[src/rtl/ddc_channel_scheduler_if.sv]
// ddc_channel_scheduler_if: I2S capture, CIC handshake
// and lock/status signals of the stereo scheduler.
interface ddc_channel_scheduler_if #(
  parameter int DATA_WIDTH = 16
);
  logic [DATA_WIDTH-1:0] left_data;
  logic                  left_data_valid;
  logic [DATA_WIDTH-1:0] right_data;
  logic                  right_data_valid;
  logic [DATA_WIDTH-1:0] cic_data;
  logic                  cic_chan;
  logic                  cic_valid;
  logic                  cic_ready;
  logic                  locked;
  logic [1:0]            overrun;
  logic                  lock_lost;
  logic                  clear_status;

  modport master (
    output left_data, left_data_valid,
    output right_data, right_data_valid,
    output cic_ready, clear_status,
    input  cic_data, cic_chan, cic_valid,
    input  locked, overrun, lock_lost
  );

  modport slave (
    input  left_data, left_data_valid,
    input  right_data, right_data_valid,
    input  cic_ready, clear_status,
    output cic_data, cic_chan, cic_valid,
    output locked, overrun, lock_lost
  );
endinterface

[src/rtl/ddc_channel_scheduler.sv]
// ddc_channel_scheduler: round-robin L/R issue to shared CIC
// with lrclk lock tracking. DDC_SCHED_MUTE_EN mutes data in SEARCH.
module ddc_channel_scheduler #(
  parameter int DATA_WIDTH    = 16,
  parameter int LOCK_FRAMES   = 4,
  parameter int FRAME_TIMEOUT = 96
) (
  input logic bclk,
  input logic rst,
  ddc_channel_scheduler_if.slave bus
);

  localparam int TW = $clog2(FRAME_TIMEOUT + 1);
  localparam logic [TW-1:0] TMAX = TW'(FRAME_TIMEOUT);
  localparam logic [3:0] LOCKN = 4'(LOCK_FRAMES);

  typedef enum logic {SEARCH, RUN} state_t;

  logic [DATA_WIDTH-1:0] hold_l_q, hold_r_q;
  logic                  pend_l_q, pend_r_q;
  logic [DATA_WIDTH-1:0] data_q, data_d;
  logic                  valid_q, chan_q, last_q;
  logic [TW-1:0]         timer_q;
  logic                  seen_r_q;
  logic [3:0]            cnt_q;
  state_t                state_q;
  logic                  locked_q, lost_q;
  logic [1:0]            ovr_q, ovr_set;

  logic out_free, load, sel_r;
  logic drain_l, drain_r;
  logic good, bad, tmo;
  logic lv, rv;

  assign lv       = bus.left_data_valid;
  assign rv       = bus.right_data_valid;
  assign out_free = !valid_q || bus.cic_ready;
  assign load     = out_free && (pend_l_q || pend_r_q);
  assign sel_r    = pend_r_q && (!pend_l_q || !last_q);
  assign drain_l  = load && !sel_r;
  assign drain_r  = load && sel_r;

  assign ovr_set[0] = lv && pend_l_q && !drain_l;
  assign ovr_set[1] = rv && pend_r_q && !drain_r;

  assign tmo  = !lv && (timer_q == TMAX - 1'b1);
  assign good = lv && seen_r_q && (timer_q < TMAX);
  assign bad  = (lv && !good) || tmo;

  // Output data source; silence while unlocked when muting.
  always_comb begin
    data_d = sel_r ? hold_r_q : hold_l_q;
`ifdef DDC_SCHED_MUTE_EN
    if (state_q != RUN) data_d = '0;
`else
`endif
  end

  // Per-channel holding registers and pending flags.
  always_ff @(posedge bclk or posedge rst) begin
    if (rst) begin
      hold_l_q <= '0;
      hold_r_q <= '0;
      pend_l_q <= 1'b0;
      pend_r_q <= 1'b0;
    end else begin
      if (lv) begin
        hold_l_q <= bus.left_data;
        pend_l_q <= 1'b1;
      end else if (drain_l) begin
        pend_l_q <= 1'b0;
      end
      if (rv) begin
        hold_r_q <= bus.right_data;
        pend_r_q <= 1'b1;
      end else if (drain_r) begin
        pend_r_q <= 1'b0;
      end
    end
  end

  // Output register; frozen while stalled.
  always_ff @(posedge bclk or posedge rst) begin
    if (rst) begin
      valid_q <= 1'b0;
      data_q  <= '0;
      chan_q  <= 1'b0;
      last_q  <= 1'b1;
    end else if (out_free) begin
      valid_q <= load;
      if (load) begin
        data_q <= data_d;
        chan_q <= sel_r;
        last_q <= sel_r;
      end
    end
  end

  // Frame timer and right-seen tracking.
  always_ff @(posedge bclk or posedge rst) begin
    if (rst) begin
      timer_q  <= '0;
      seen_r_q <= 1'b0;
    end else begin
      if (lv) timer_q <= '0;
      else if (timer_q != TMAX) timer_q <= timer_q + 1'b1;
      if (lv) seen_r_q <= rv;
      else if (rv) seen_r_q <= 1'b1;
    end
  end

  // Lock FSM with registered locked output.
  always_ff @(posedge bclk or posedge rst) begin
    if (rst) begin
      state_q  <= SEARCH;
      cnt_q    <= '0;
      locked_q <= 1'b0;
    end else begin
      unique case (state_q)
        SEARCH: begin
          if (bad) begin
            cnt_q <= '0;
          end else if (good) begin
            if (cnt_q + 4'd1 == LOCKN) begin
              cnt_q    <= '0;
              state_q  <= RUN;
              locked_q <= 1'b1;
            end else begin
              cnt_q <= cnt_q + 4'd1;
            end
          end
        end
        RUN: begin
          if (bad) begin
            cnt_q    <= '0;
            state_q  <= SEARCH;
            locked_q <= 1'b0;
          end
        end
        default: state_q <= SEARCH;
      endcase
    end
  end

  // Sticky status; a set on the clearing edge wins.
  always_ff @(posedge bclk or posedge rst) begin
    if (rst) begin
      ovr_q  <= 2'b00;
      lost_q <= 1'b0;
    end else begin
      ovr_q  <= (bus.clear_status ? 2'b00 : ovr_q) | ovr_set;
      lost_q <= (bus.clear_status ? 1'b0 : lost_q)
              | (state_q == RUN && bad);
    end
  end

  assign bus.cic_valid = valid_q;
  assign bus.cic_data  = data_q;
  assign bus.cic_chan  = chan_q;
  assign bus.locked    = locked_q;
  assign bus.overrun   = ovr_q;
  assign bus.lock_lost = lost_q;

endmodule

[src/flat_wrapper.sv]
// flat-port wrapper written by rule: the top's interface ports become plain ports
module ddc_channel_scheduler_flat 
#(
  parameter int DATA_WIDTH    = 16,
  parameter int LOCK_FRAMES   = 4,
  parameter int FRAME_TIMEOUT = 96
)
  (bclk, rst, bus_left_data, bus_left_data_valid, bus_right_data, bus_right_data_valid, bus_cic_ready, bus_clear_status, bus_cic_data, bus_cic_chan, bus_cic_valid, bus_locked, bus_overrun, bus_lock_lost);
  ddc_channel_scheduler_if #(.DATA_WIDTH(DATA_WIDTH)) bus_i ();
  input logic bclk;
  input logic rst;
  input wire logic [$bits(bus_i.left_data)-1:0] bus_left_data;
  input wire logic [$bits(bus_i.left_data_valid)-1:0] bus_left_data_valid;
  input wire logic [$bits(bus_i.right_data)-1:0] bus_right_data;
  input wire logic [$bits(bus_i.right_data_valid)-1:0] bus_right_data_valid;
  input wire logic [$bits(bus_i.cic_ready)-1:0] bus_cic_ready;
  input wire logic [$bits(bus_i.clear_status)-1:0] bus_clear_status;
  output wire logic [$bits(bus_i.cic_data)-1:0] bus_cic_data;
  output wire logic [$bits(bus_i.cic_chan)-1:0] bus_cic_chan;
  output wire logic [$bits(bus_i.cic_valid)-1:0] bus_cic_valid;
  output wire logic [$bits(bus_i.locked)-1:0] bus_locked;
  output wire logic [$bits(bus_i.overrun)-1:0] bus_overrun;
  output wire logic [$bits(bus_i.lock_lost)-1:0] bus_lock_lost;
  assign bus_i.left_data = bus_left_data;
  assign bus_i.left_data_valid = bus_left_data_valid;
  assign bus_i.right_data = bus_right_data;
  assign bus_i.right_data_valid = bus_right_data_valid;
  assign bus_i.cic_ready = bus_cic_ready;
  assign bus_i.clear_status = bus_clear_status;
  assign bus_cic_data = bus_i.cic_data;
  assign bus_cic_chan = bus_i.cic_chan;
  assign bus_cic_valid = bus_i.cic_valid;
  assign bus_locked = bus_i.locked;
  assign bus_overrun = bus_i.overrun;
  assign bus_lock_lost = bus_i.lock_lost;
  ddc_channel_scheduler #(.DATA_WIDTH(DATA_WIDTH), .LOCK_FRAMES(LOCK_FRAMES), .FRAME_TIMEOUT(FRAME_TIMEOUT)) u_core (.bclk(bclk), .rst(rst), .bus(bus_i));
endmodule
[config.mk]
export PLATFORM = ihp-sg13g2
export DESIGN_NAME = ddc_channel_scheduler_flat
export DESIGN_NICKNAME = d
export VERILOG_FILES = /design/src/rtl/ddc_channel_scheduler_if.sv /design/src/rtl/ddc_channel_scheduler.sv /design/src/flat_wrapper.sv
export SDC_FILE = /design/constraint.sdc
export NUM_CORES = 1
export LEC_CHECK = 0
export BUFFER_PORTS_ARGS = -buffer_cell sg13g2_buf_2
export CAP_MARGIN = 20
export CORE_MARGIN = 20
export CORE_UTILIZATION = 59
export CTS_CLUSTER_SIZE = 4
export DETAILED_ROUTE_END_ITERATION = 8
export PLACE_DENSITY = 0.87
export SLEW_MARGIN = 20
export SYNTH_ARGS = -nofsm -noshare
export SYNTH_HDL_FRONTEND = slang
export SYNTH_SLANG_ARGS = --single-unit
[constraint.sdc]
create_clock -name bclk -period 4.2 [get_ports bclk]
set_clock_uncertainty 0.05 [all_clocks]
set_input_delay 0.84 -clock bclk [delete_from_list [all_inputs] [get_ports bclk]]
set_output_delay 0.84 -clock bclk [all_outputs]
set_load 0.005 [all_outputs]
======== Word-level counts from Yosys, hierarchy flattened ========
Cells that the tools add are included.
cells by class
  add/sub/neg operators ................... 2
  $mul .................................... 0
  divide/modulo/power cells ............... 0
  $lt $le $gt $ge ......................... 1
  equality and inequality tests ........... 8
  shift operators ......................... 0
  mux-type cells .......................... 26
  bitwise operators ....................... 3
  reductions and logical operators ........ 32
operator list
  cell                 count
  $mux 16              1
  $mux 4               4
  $mux 1               15
  $mux 7               2
  $logic_and 1x1->1    13
  $logic_not 1->1      8
  $pmux 4 s2           1
  $reduce_bool 2->1    4
  $add 7x1->7 const B  1
  $eq 7x7->1 const B   1
  $lt 7x7->1 const B   1
  $ne 7x7->1 const B   1
  $add 4x1->4 const B  1
  $eq 4x3->1 const B   1
  $logic_or 1x1->1     4
  $ne 2x1->1 const B   2
  $ne 2x2->1 const B   2
  $pmux 1 s2           2
  $reduce_and 2->1     2
  $reduce_and 4->1     1
  $ne 3x1->1 const B   1
  $mux 2               1
  $or 2x2->2           1
  $not 1->1            1
  $or 1x1->1           1
storage, ports and cells
  register bits ........................... 70
  bits in latches ......................... 0
  RAM bits ................................ 0
  bits in read-only memories .............. 0
  bits of input ports ..................... 38
  output and inout bits ................... 22
  logic and storage cells ................. 87
  memories ................................ 0

======== Depth between registers and ports, before layout ========
Gate-level depths: netlist (run 1).
  word-level depth ........................ 8
  mapped depth ............................ 6
  depth with buffers taken out ............ 4

======== Worst setup path before layout (run 1) ========
OpenSTA, ideal clock, no wires.
  path kind ............................... input-to-reg
  from .................................... input bus_left_data_valid
  to ...................................... register u_core.cnt_q[3]
  library setup time ...................... 0.122 ns
  data arrival time ....................... 1.346 ns
  setup slack ............................. 2.682 ns
  stages on the path ...................... 5
  buffers on the path ..................... 1
  cell sequence ........................... buf_2 and2_1 nand3_1 nand4_1 mux2_1
on the way
  longest elaborated chain between the ends .. 7
  elaborated cells between the ends (all ways) .. 12
  those cells by class .................... 2 x eq/ne; 2 x mux; 8 x reduce/logical
RTL lines
  element                                         line                          text
  start, declared                                 flat_wrapper.sv:13            input wire logic [$bits(bus_i.left_data_valid)-1:0] bus_left_data_valid;
  $logic_and 1x1->1 (2 in series)                 ddc_channel_scheduler.sv:47   assign good = lv && seen_r_q && (timer_q < TMAX);
  $logic_not 1->1                                 ddc_channel_scheduler.sv:48   assign bad = (lv && !good) || tmo;
  $logic_and 1x1->1                               ddc_channel_scheduler.sv:48
  $logic_or 1x1->1                                ddc_channel_scheduler.sv:48
  $mux 4, or another cell as far along            ddc_channel_scheduler.sv:121  if (bad) begin
  $pmux 4 s2 or $reduce_and 2->1 (tied branches)  --
  end signal, assigned                            ddc_channel_scheduler.sv:129  cnt_q <= cnt_q + 4'd1;
  end, declared                                   ddc_channel_scheduler.sv:25   logic [3:0] cnt_q;
Parallel ways exist; a longest one is shown, timed or not.
A chain may end at the register's enable or synchronous reset.

==> impl_metrics.toml, run 1 <==
[clock_tree]
cts.sinks = 70
cts_resized = 0
post_cts.repair.setup_buffers = 0
ctsHoldBuffers = 0
worstSkewPairLatency_ns = 0.33
cts.clk_slew.worst_paths_ns = 0.03
ctsLongestPathBuffers = 2
cts_buffers = 17
root_buffer = "buf_4"
htreeDepth = 4
cts_tree = "done"

[logic_synthesis]
syn_inst = 231
synth_nets = 269
synth_cell_type_count = 25
yosys_warnings = 1
ys_seq_area_share_pct = 62.34
ys_ff_latch = 70
synth_area_per_cell_um2 = 23.81
syn_area_um2 = 5501

[pwr]
pwr_density_cell_nw_per_um2 = 285.5
peakVddDrop_uv = 3220
power.leakage_nw = 193.8

[place]
io_buffers = 59
gp_congestion = 0.4938
pre_cts_ws_ns = 2.052
dp_hpwl_mm = 7.139

[critical_path]
r2r-start = "u_core.pend_r_q"
r2r_slack_ns = 2.83
cp-end-kind = "async pin"
r2r_cells = 4
cp-start-kind = "primary input"
path_class = "primary input to async pin"
arrival_ns = 1.91
cp.required_ns = 4.30
crit_path_end = "u_core.hold_r_q[5]"
crit_fanout = 8
r2r-end = "u_core.bus.cic_data[6]"
cp-startpoint = "rst"

[timing]
fanout_violations = 1
totalNegativeSetupSlack_ns = 0
maxSlewHeadroom_pct = 82.09
max_freq_mhz = 553.7
timing.final.crit_share_pct = 43.00
period_needed_ns = 1.806
rsz0062_at_grt = "no"
max_slew.worst_pin.slew_ns = 0.4490
hold_viol_final = 0
finalSetupViolations = 0
drv_slew = 0
fin_ws_ns = 2.394

[route]
vias_per_cell = 6.064
vias = 1989
first_iter_violations = 82
wire_per_inst_um = 28.25
totalWireLength_mm = 9.265
dr_wl_metal3_mm = 4.025
wl_metal4_um = 88
drtAntennaViolNets = 0
drc = 0
drt-metal2-wl_mm = 5.152
drt_pass1_iterations = 4

[grt]
overflow = 0
grt_pass1_vias = 2155
gr-usage-all-layers_pct = 7.309
grt_pass1_wl_mm = 14.53
grt_max_degree = 17
antenna_found_initial = 0

[flow_run]
max-cap-violations = 0

[outcome]
status = "finished, violations left"
violations = "fanout limit"

[cells_and_area]
n_fill_cell = 327
area_delta_synth_final_pct = 18.21
antennaDiodeCount = 0
seqCellArea_um2 = 3429
final_layout_size_suffix_gt1_share_pct = 25.91
multi_input_area_um2 = 1903
finalNetCount = 358

[floorplan]
die_height_um = 136.6
fp-row-count = 24
dieWidth_um = 136.6
initial_core_util_pct = 63.17
dieArea_um2 = 18650
well_tap_count = 0
core_area_um2 = 8709
ios = 60

[hold_path]
min_from = "u_core.bus.overrun[0]"
hold_path.class = "flop to flop"
==> through the flow <==
stage	hold WS, ns	instance area (µm²)	util (%)	total power, mW	std cells
6_report	0.2512	6503	74.67	1.856	328
2_1_floorplan	0.2103	5501	-	1.299	231
4_1_cts	0.2574	6503	74.67	1.868	328
3_3_place_gp	0.2338	6056	69.54	1.385	301
5_1_grt	0.2784	6503	74.67	1.928	328
3_5_place_dp	0.2479	6056	69.54	1.395	301
==> worst max-delay path, stage by stage <==
cell   delay, ns
buf_2       0.06
inv_1       0.10
buf_1       0.19
buf_1       0.23
buf_1       0.23
buf_1       0.25
==> flip-flops by register name, summed over array words and instances, names as in the netlist <==
register              flops
u_core.bus.cic_chan       1
u_core.bus.cic_data      16
u_core.bus.cic_valid      1
u_core.bus.lock_lost      1
u_core.bus.locked         1
u_core.bus.overrun        2
u_core.cnt_q              4
u_core.hold_l_q          16
u_core.hold_r_q          16
u_core.last_q             1
u_core.pend_l_q           1
u_core.pend_r_q           1
u_core.seen_r_q           1
u_core.state_q            1
u_core.timer_q            7
==> cell usage in the layout, fill, tap and decap left out <==
cell type / count
and2_1: 3
a21oi_1: 5
a21o_1: 8
inv_1: 18
nand2b_1: 5
nor2_1: 10
nand3b_1: 2
buf_1: 20
buf_8: 16
nand4_1: 3
nor2b_1: 1
nand2_1: 11
xnor2_1: 2
buf_2: 59
dfrbpq_1: 70
nor3_1: 5
nand2b_2: 1
mux2_1: 51
buf_4: 1
nand3_1: 15
or2_1: 1
and4_1: 1
mux2_2: 8
xor2_1: 4
o21ai_1: 8
==> worst min path at each step <==
stage / endpoint / slack, ns / cells after the start
final: u_core.bus.overrun[0] / 0.25 / 2
after floorplan: u_core.last_q / 0.21 / 2
after global routing: u_core.bus.cic_data[5] / 0.28 / 1
after detailed placement: u_core.bus.overrun[1] / 0.25 / 2
after CTS: u_core.bus.overrun[1] / 0.26 / 2
after global placement: u_core.bus.overrun[1] / 0.23 / 2
==> final cells by class <==
cell class / instances / share of cell area, %
timing repair buffer: 79 / 10.46
clock buffer: 17 / 6.027
inverter: 8 / 0.6696
multi-input combinational: 144 / 29.27
clock inverter: 10 / 0.8371
sequential: 70 / 52.73
==> synthesized netlist by cell type (all sizes together) <==
library cell,n,area (µm²)
dfrbpq,70,3429
mux2,59,1085
nand3,15,136.1
nand2,11,79.83
nor2,10,72.58
buf,9,125.2
a21o,8,101.6
inv,8,43.55
o21ai,8,72.58
nand2b,6,59.88
a21oi,5,45.36
nor3,5,45.36
xor2,4,58.06
and2,3,27.22
nand4,3,32.66
nand3b,2,25.40
xnor2,2,29.03
and4,1,14.52
nor2b,1,9.072
or2,1,9.072
==> per-layer routing <==
metal	vias to the layer above	track usage, %	share of wire, %
Metal4	0	0	0.95
Metal1	1055	-	-
Metal5	-	0	0
Metal2	916	18.83	56
Metal3	18	11.29	43
==> kinds of logic (layout without fill, tap and decap cells) <==
kind of cell | after synthesis | in the layout | share of synthesized area (%)
compound gates | 21 | 21 | 3.991
flops | 70 | 70 | 62.34
simple gates | 58 | 58 | 9.301
mux | 59 | 59 | 19.72
xor+xnor | 6 | 6 | 1.583
buf+inv | 17 | 114 | 3.067
==> power by group <==
part           internal, mW  switching (mW)  total, mW
combinational         0.165           0.115      0.280
sequential             1.05          0.0511       1.11
clock                 0.294           0.177      0.470
total                  1.51           0.343       1.86
(Power assumes the default switching activity.)
==> run 2, diff against run 1 <==
Settings changed: ABC_AREA set to 1, CORE_UTILIZATION 59 to 55, PLACE_DENSITY 0.87 to 0.82.
Clock period 4.2 ns to 1.7 ns, I/O delays scaled along.
==> run 2 against run 1 <==
  * The flow still finishes with violations (fanout limit)
  * Critical path type is now flop to flop
  * Highest routed layer unchanged
  * Utilization is 5.2 points lower
  * Register-to-register slack got worse by 2.4 ns
  * Critical endpoint is now u_core.bus.cic_data[2]
  * Die area is 3.5% higher
==> impl_metrics.toml, run 2 <==
[critical_path]
path_class = "flop to flop"
crit_fanout = 8
cp.required_ns = 1.84
crit_chain = "o21ai_1 -> buf_2 -> buf_1 -> a21oi_1 -> a22oi_1"
critical_path.max_stage_delay_ns = 0.31
cp_slowest_cell = "o21ai_1"
cp-end-kind = "flop"
path_delay_family = "compound AO/OA/AOI/OAI gates"
cp-start-kind = "flop"
worst-path-buf-inv = 2
arrival_ns = 1.36

[grt]
overflow = 0
grt_pass1_vias = 2400
grt_pass1_wl_mm = 15.11
grt_max_degree = 17
gr-usage-all-layers_pct = 7.017
antenna_found_initial = 0

[logic_synthesis]
synth-xor-area-share_pct = 0.5393
yosysTopAreaCell = "dfrbpq_1"
ys_ff_latch = 70
synth_top_area_share_pct = 63.71
syn_area_um2 = 5383
synth_ff_type = "dfrbpq_1"
yosys_warnings = 1
syn_inst = 289
ys_top_cells_by_area = "dfrbpq_1, nand2_1, mux2_1, o21ai_1, inv_1"
synth_nets = 327
synthTopCellsByCount = "dfrbpq_1, nand2_1, inv_1"
yosys.area_share.simple_pct = 11.73
synth_compound_area_share_pct = 11.75
yosysMostFrequentCell = "dfrbpq_1"
synth_comb_area_leader = "compound AO/OA/AOI/OAI gates"
synth_cell_type_count = 25
synth_area_per_cell_um2 = 18.63
synthMuxAreaShare_pct = 5.730
ys_seq_area_share_pct = 63.71

[route]
drt_pass1_iterations = 4
dr_wl_metal3_mm = 4.135
wl_metal4_um = 199
wire_per_inst_um = 24.54
first_iter_violations = 157
totalWireLength_mm = 9.545
vias_per_cell = 5.846
vias = 2274
drtAntennaViolNets = 0
drt-metal2-wl_mm = 5.210
top_layer = "Metal4"
drc = 0

[timing]
period_needed_ns = 1.221
max_slew.worst_pin.slew_ns = 0.3505
totalNegativeSetupSlack_ns = 0
finalSetupViolations = 0
holdWs_ns = 0.1288
max_freq_mhz = 818.9
timing.final.crit_share_pct = 71.83
drv_slew = 0
maxSlewHeadroom_pct = 86.02
fanout_violations = 1
rsz0062_at_grt = "no"
hold_viol_final = 0

[cells_and_area]
final_cell_mix = "dfrbpq_1, buf_2, inv_1"
finalNetCount = 419
n_fill_cell = 420
antennaDiodeCount = 0
layout_commonest_cell = "dfrbpq_1"
area_delta_synth_final_pct = 19.92
final_layout_size_suffix_gt1_share_pct = 21.59

[place]
dp_hpwl_mm = 7.550
gp_congestion = 0.4968
io_buffers = 59

[clock_tree]
post_cts.repair.setup_buffers = 0
cts_tree = "done"
root_buffer = "buf_4"
cts_resized = 0
cts_buffers = 17
worstSkewPairLatency_ns = 0.32
htreeDepth = 4
cts.clk_slew.worst_paths_ns = 0.03
cts.sinks = 70
ctsHoldBuffers = 0
ctsLongestPathBuffers = 2

[hold_path]
hold_path.class = "primary input to flop"

[floorplan]
dieArea_um2 = 19300
fp-row-count = 25
core_area_um2 = 9299
initial_core_util_pct = 57.89
ios = 60
well_tap_count = 0
dieWidth_um = 138.9
die_height_um = 138.9

[flow_run]
max-cap-violations = 0

[pwr]
power.leakage_nw = 222.2
pwr_density_cell_nw_per_um2 = 726.4
peakVddDrop_uv = 5018

[outcome]
violations = "fanout limit"
status = "finished, violations left"
[run 2: metal layers]
metal	up-vias	global-route usage [%]
Metal1	1196	-
Metal2	1036	18.21
Metal3	42	10.78
Metal4	0	0
Metal5	-	0
[run 2: cell type report]
cell class | instances | area [µm²] | area share, %
sequential | 70 | 3429 | 53.12
multi-input combinational | 162 | 1602 | 24.82
timing repair buffer | 85 | 729.4 | 11.30
clock buffer | 17 | 391.9 | 6.071
inverter | 45 | 248.6 | 3.850
clock inverter | 10 | 54.43 | 0.8432
[run 2: cell families after synthesis]
group,Yosys count
multiplexers,17
AO/OA/AOI/OAI,65
buffers and inverters,57
flip-flops,70
XOR/XNOR,2
AND/OR/NAND/NOR,78
[run 2: worst reg2reg max path, stage by stage, from the launching register on]
cell      delay, ns
dfrbpq_1       0.21
o21ai_1        0.31
buf_2          0.21
buf_1          0.16
a21oi_1        0.06
a22oi_1        0.09
[run 2: path summary, 6_finish.rpt]
path                       slack, ns                      to             startpoint  depth (start not counted)
min in group asynchronous       0.34  u_core.bus.cic_data[9]                    rst                          3
min reg2reg                     0.25   u_core.bus.overrun[1]  u_core.bus.overrun[1]                          2
max                             0.48  u_core.bus.cic_data[2]        u_core.pend_r_q                          5
min                             0.13     u_core.hold_l_q[12]      bus_left_data[12]                          3
max in group asynchronous       0.89         u_core.pend_l_q                    rst                          4
max reg2reg                     0.48  u_core.bus.cic_data[2]        u_core.pend_r_q                          5
[run 2: stage by stage]
| step | total power [mW] | instance area (µm²) | setup WS (ns) | cells | utilization, % |
|---|---|---|---|---|---|
| 2_1_floorplan | 3.183 | 5385 | 0.4949 | 289 | - |
| 4_1_cts | 4.723 | 6456 | 0.4724 | 389 | 69.42 |
| 6_report | 4.690 | 6456 | 0.4788 | 389 | 69.42 |
| 3_5_place_dp | 3.550 | 6009 | 0.3435 | 362 | 64.62 |
| 3_3_place_gp | 3.518 | 6009 | 0.3930 | 362 | 64.62 |
| 5_1_grt | 4.890 | 6456 | 0.3548 | 389 | 69.42 |
[run 2: power breakdown]
group / total (mW) / internal, mW / switching (mW)
sequential: 2.81 / 2.67 / 0.136
clock: 1.16 / 0.725 / 0.440
combinational: 0.718 / 0.325 / 0.392
total: 4.69 / 3.72 / 0.968
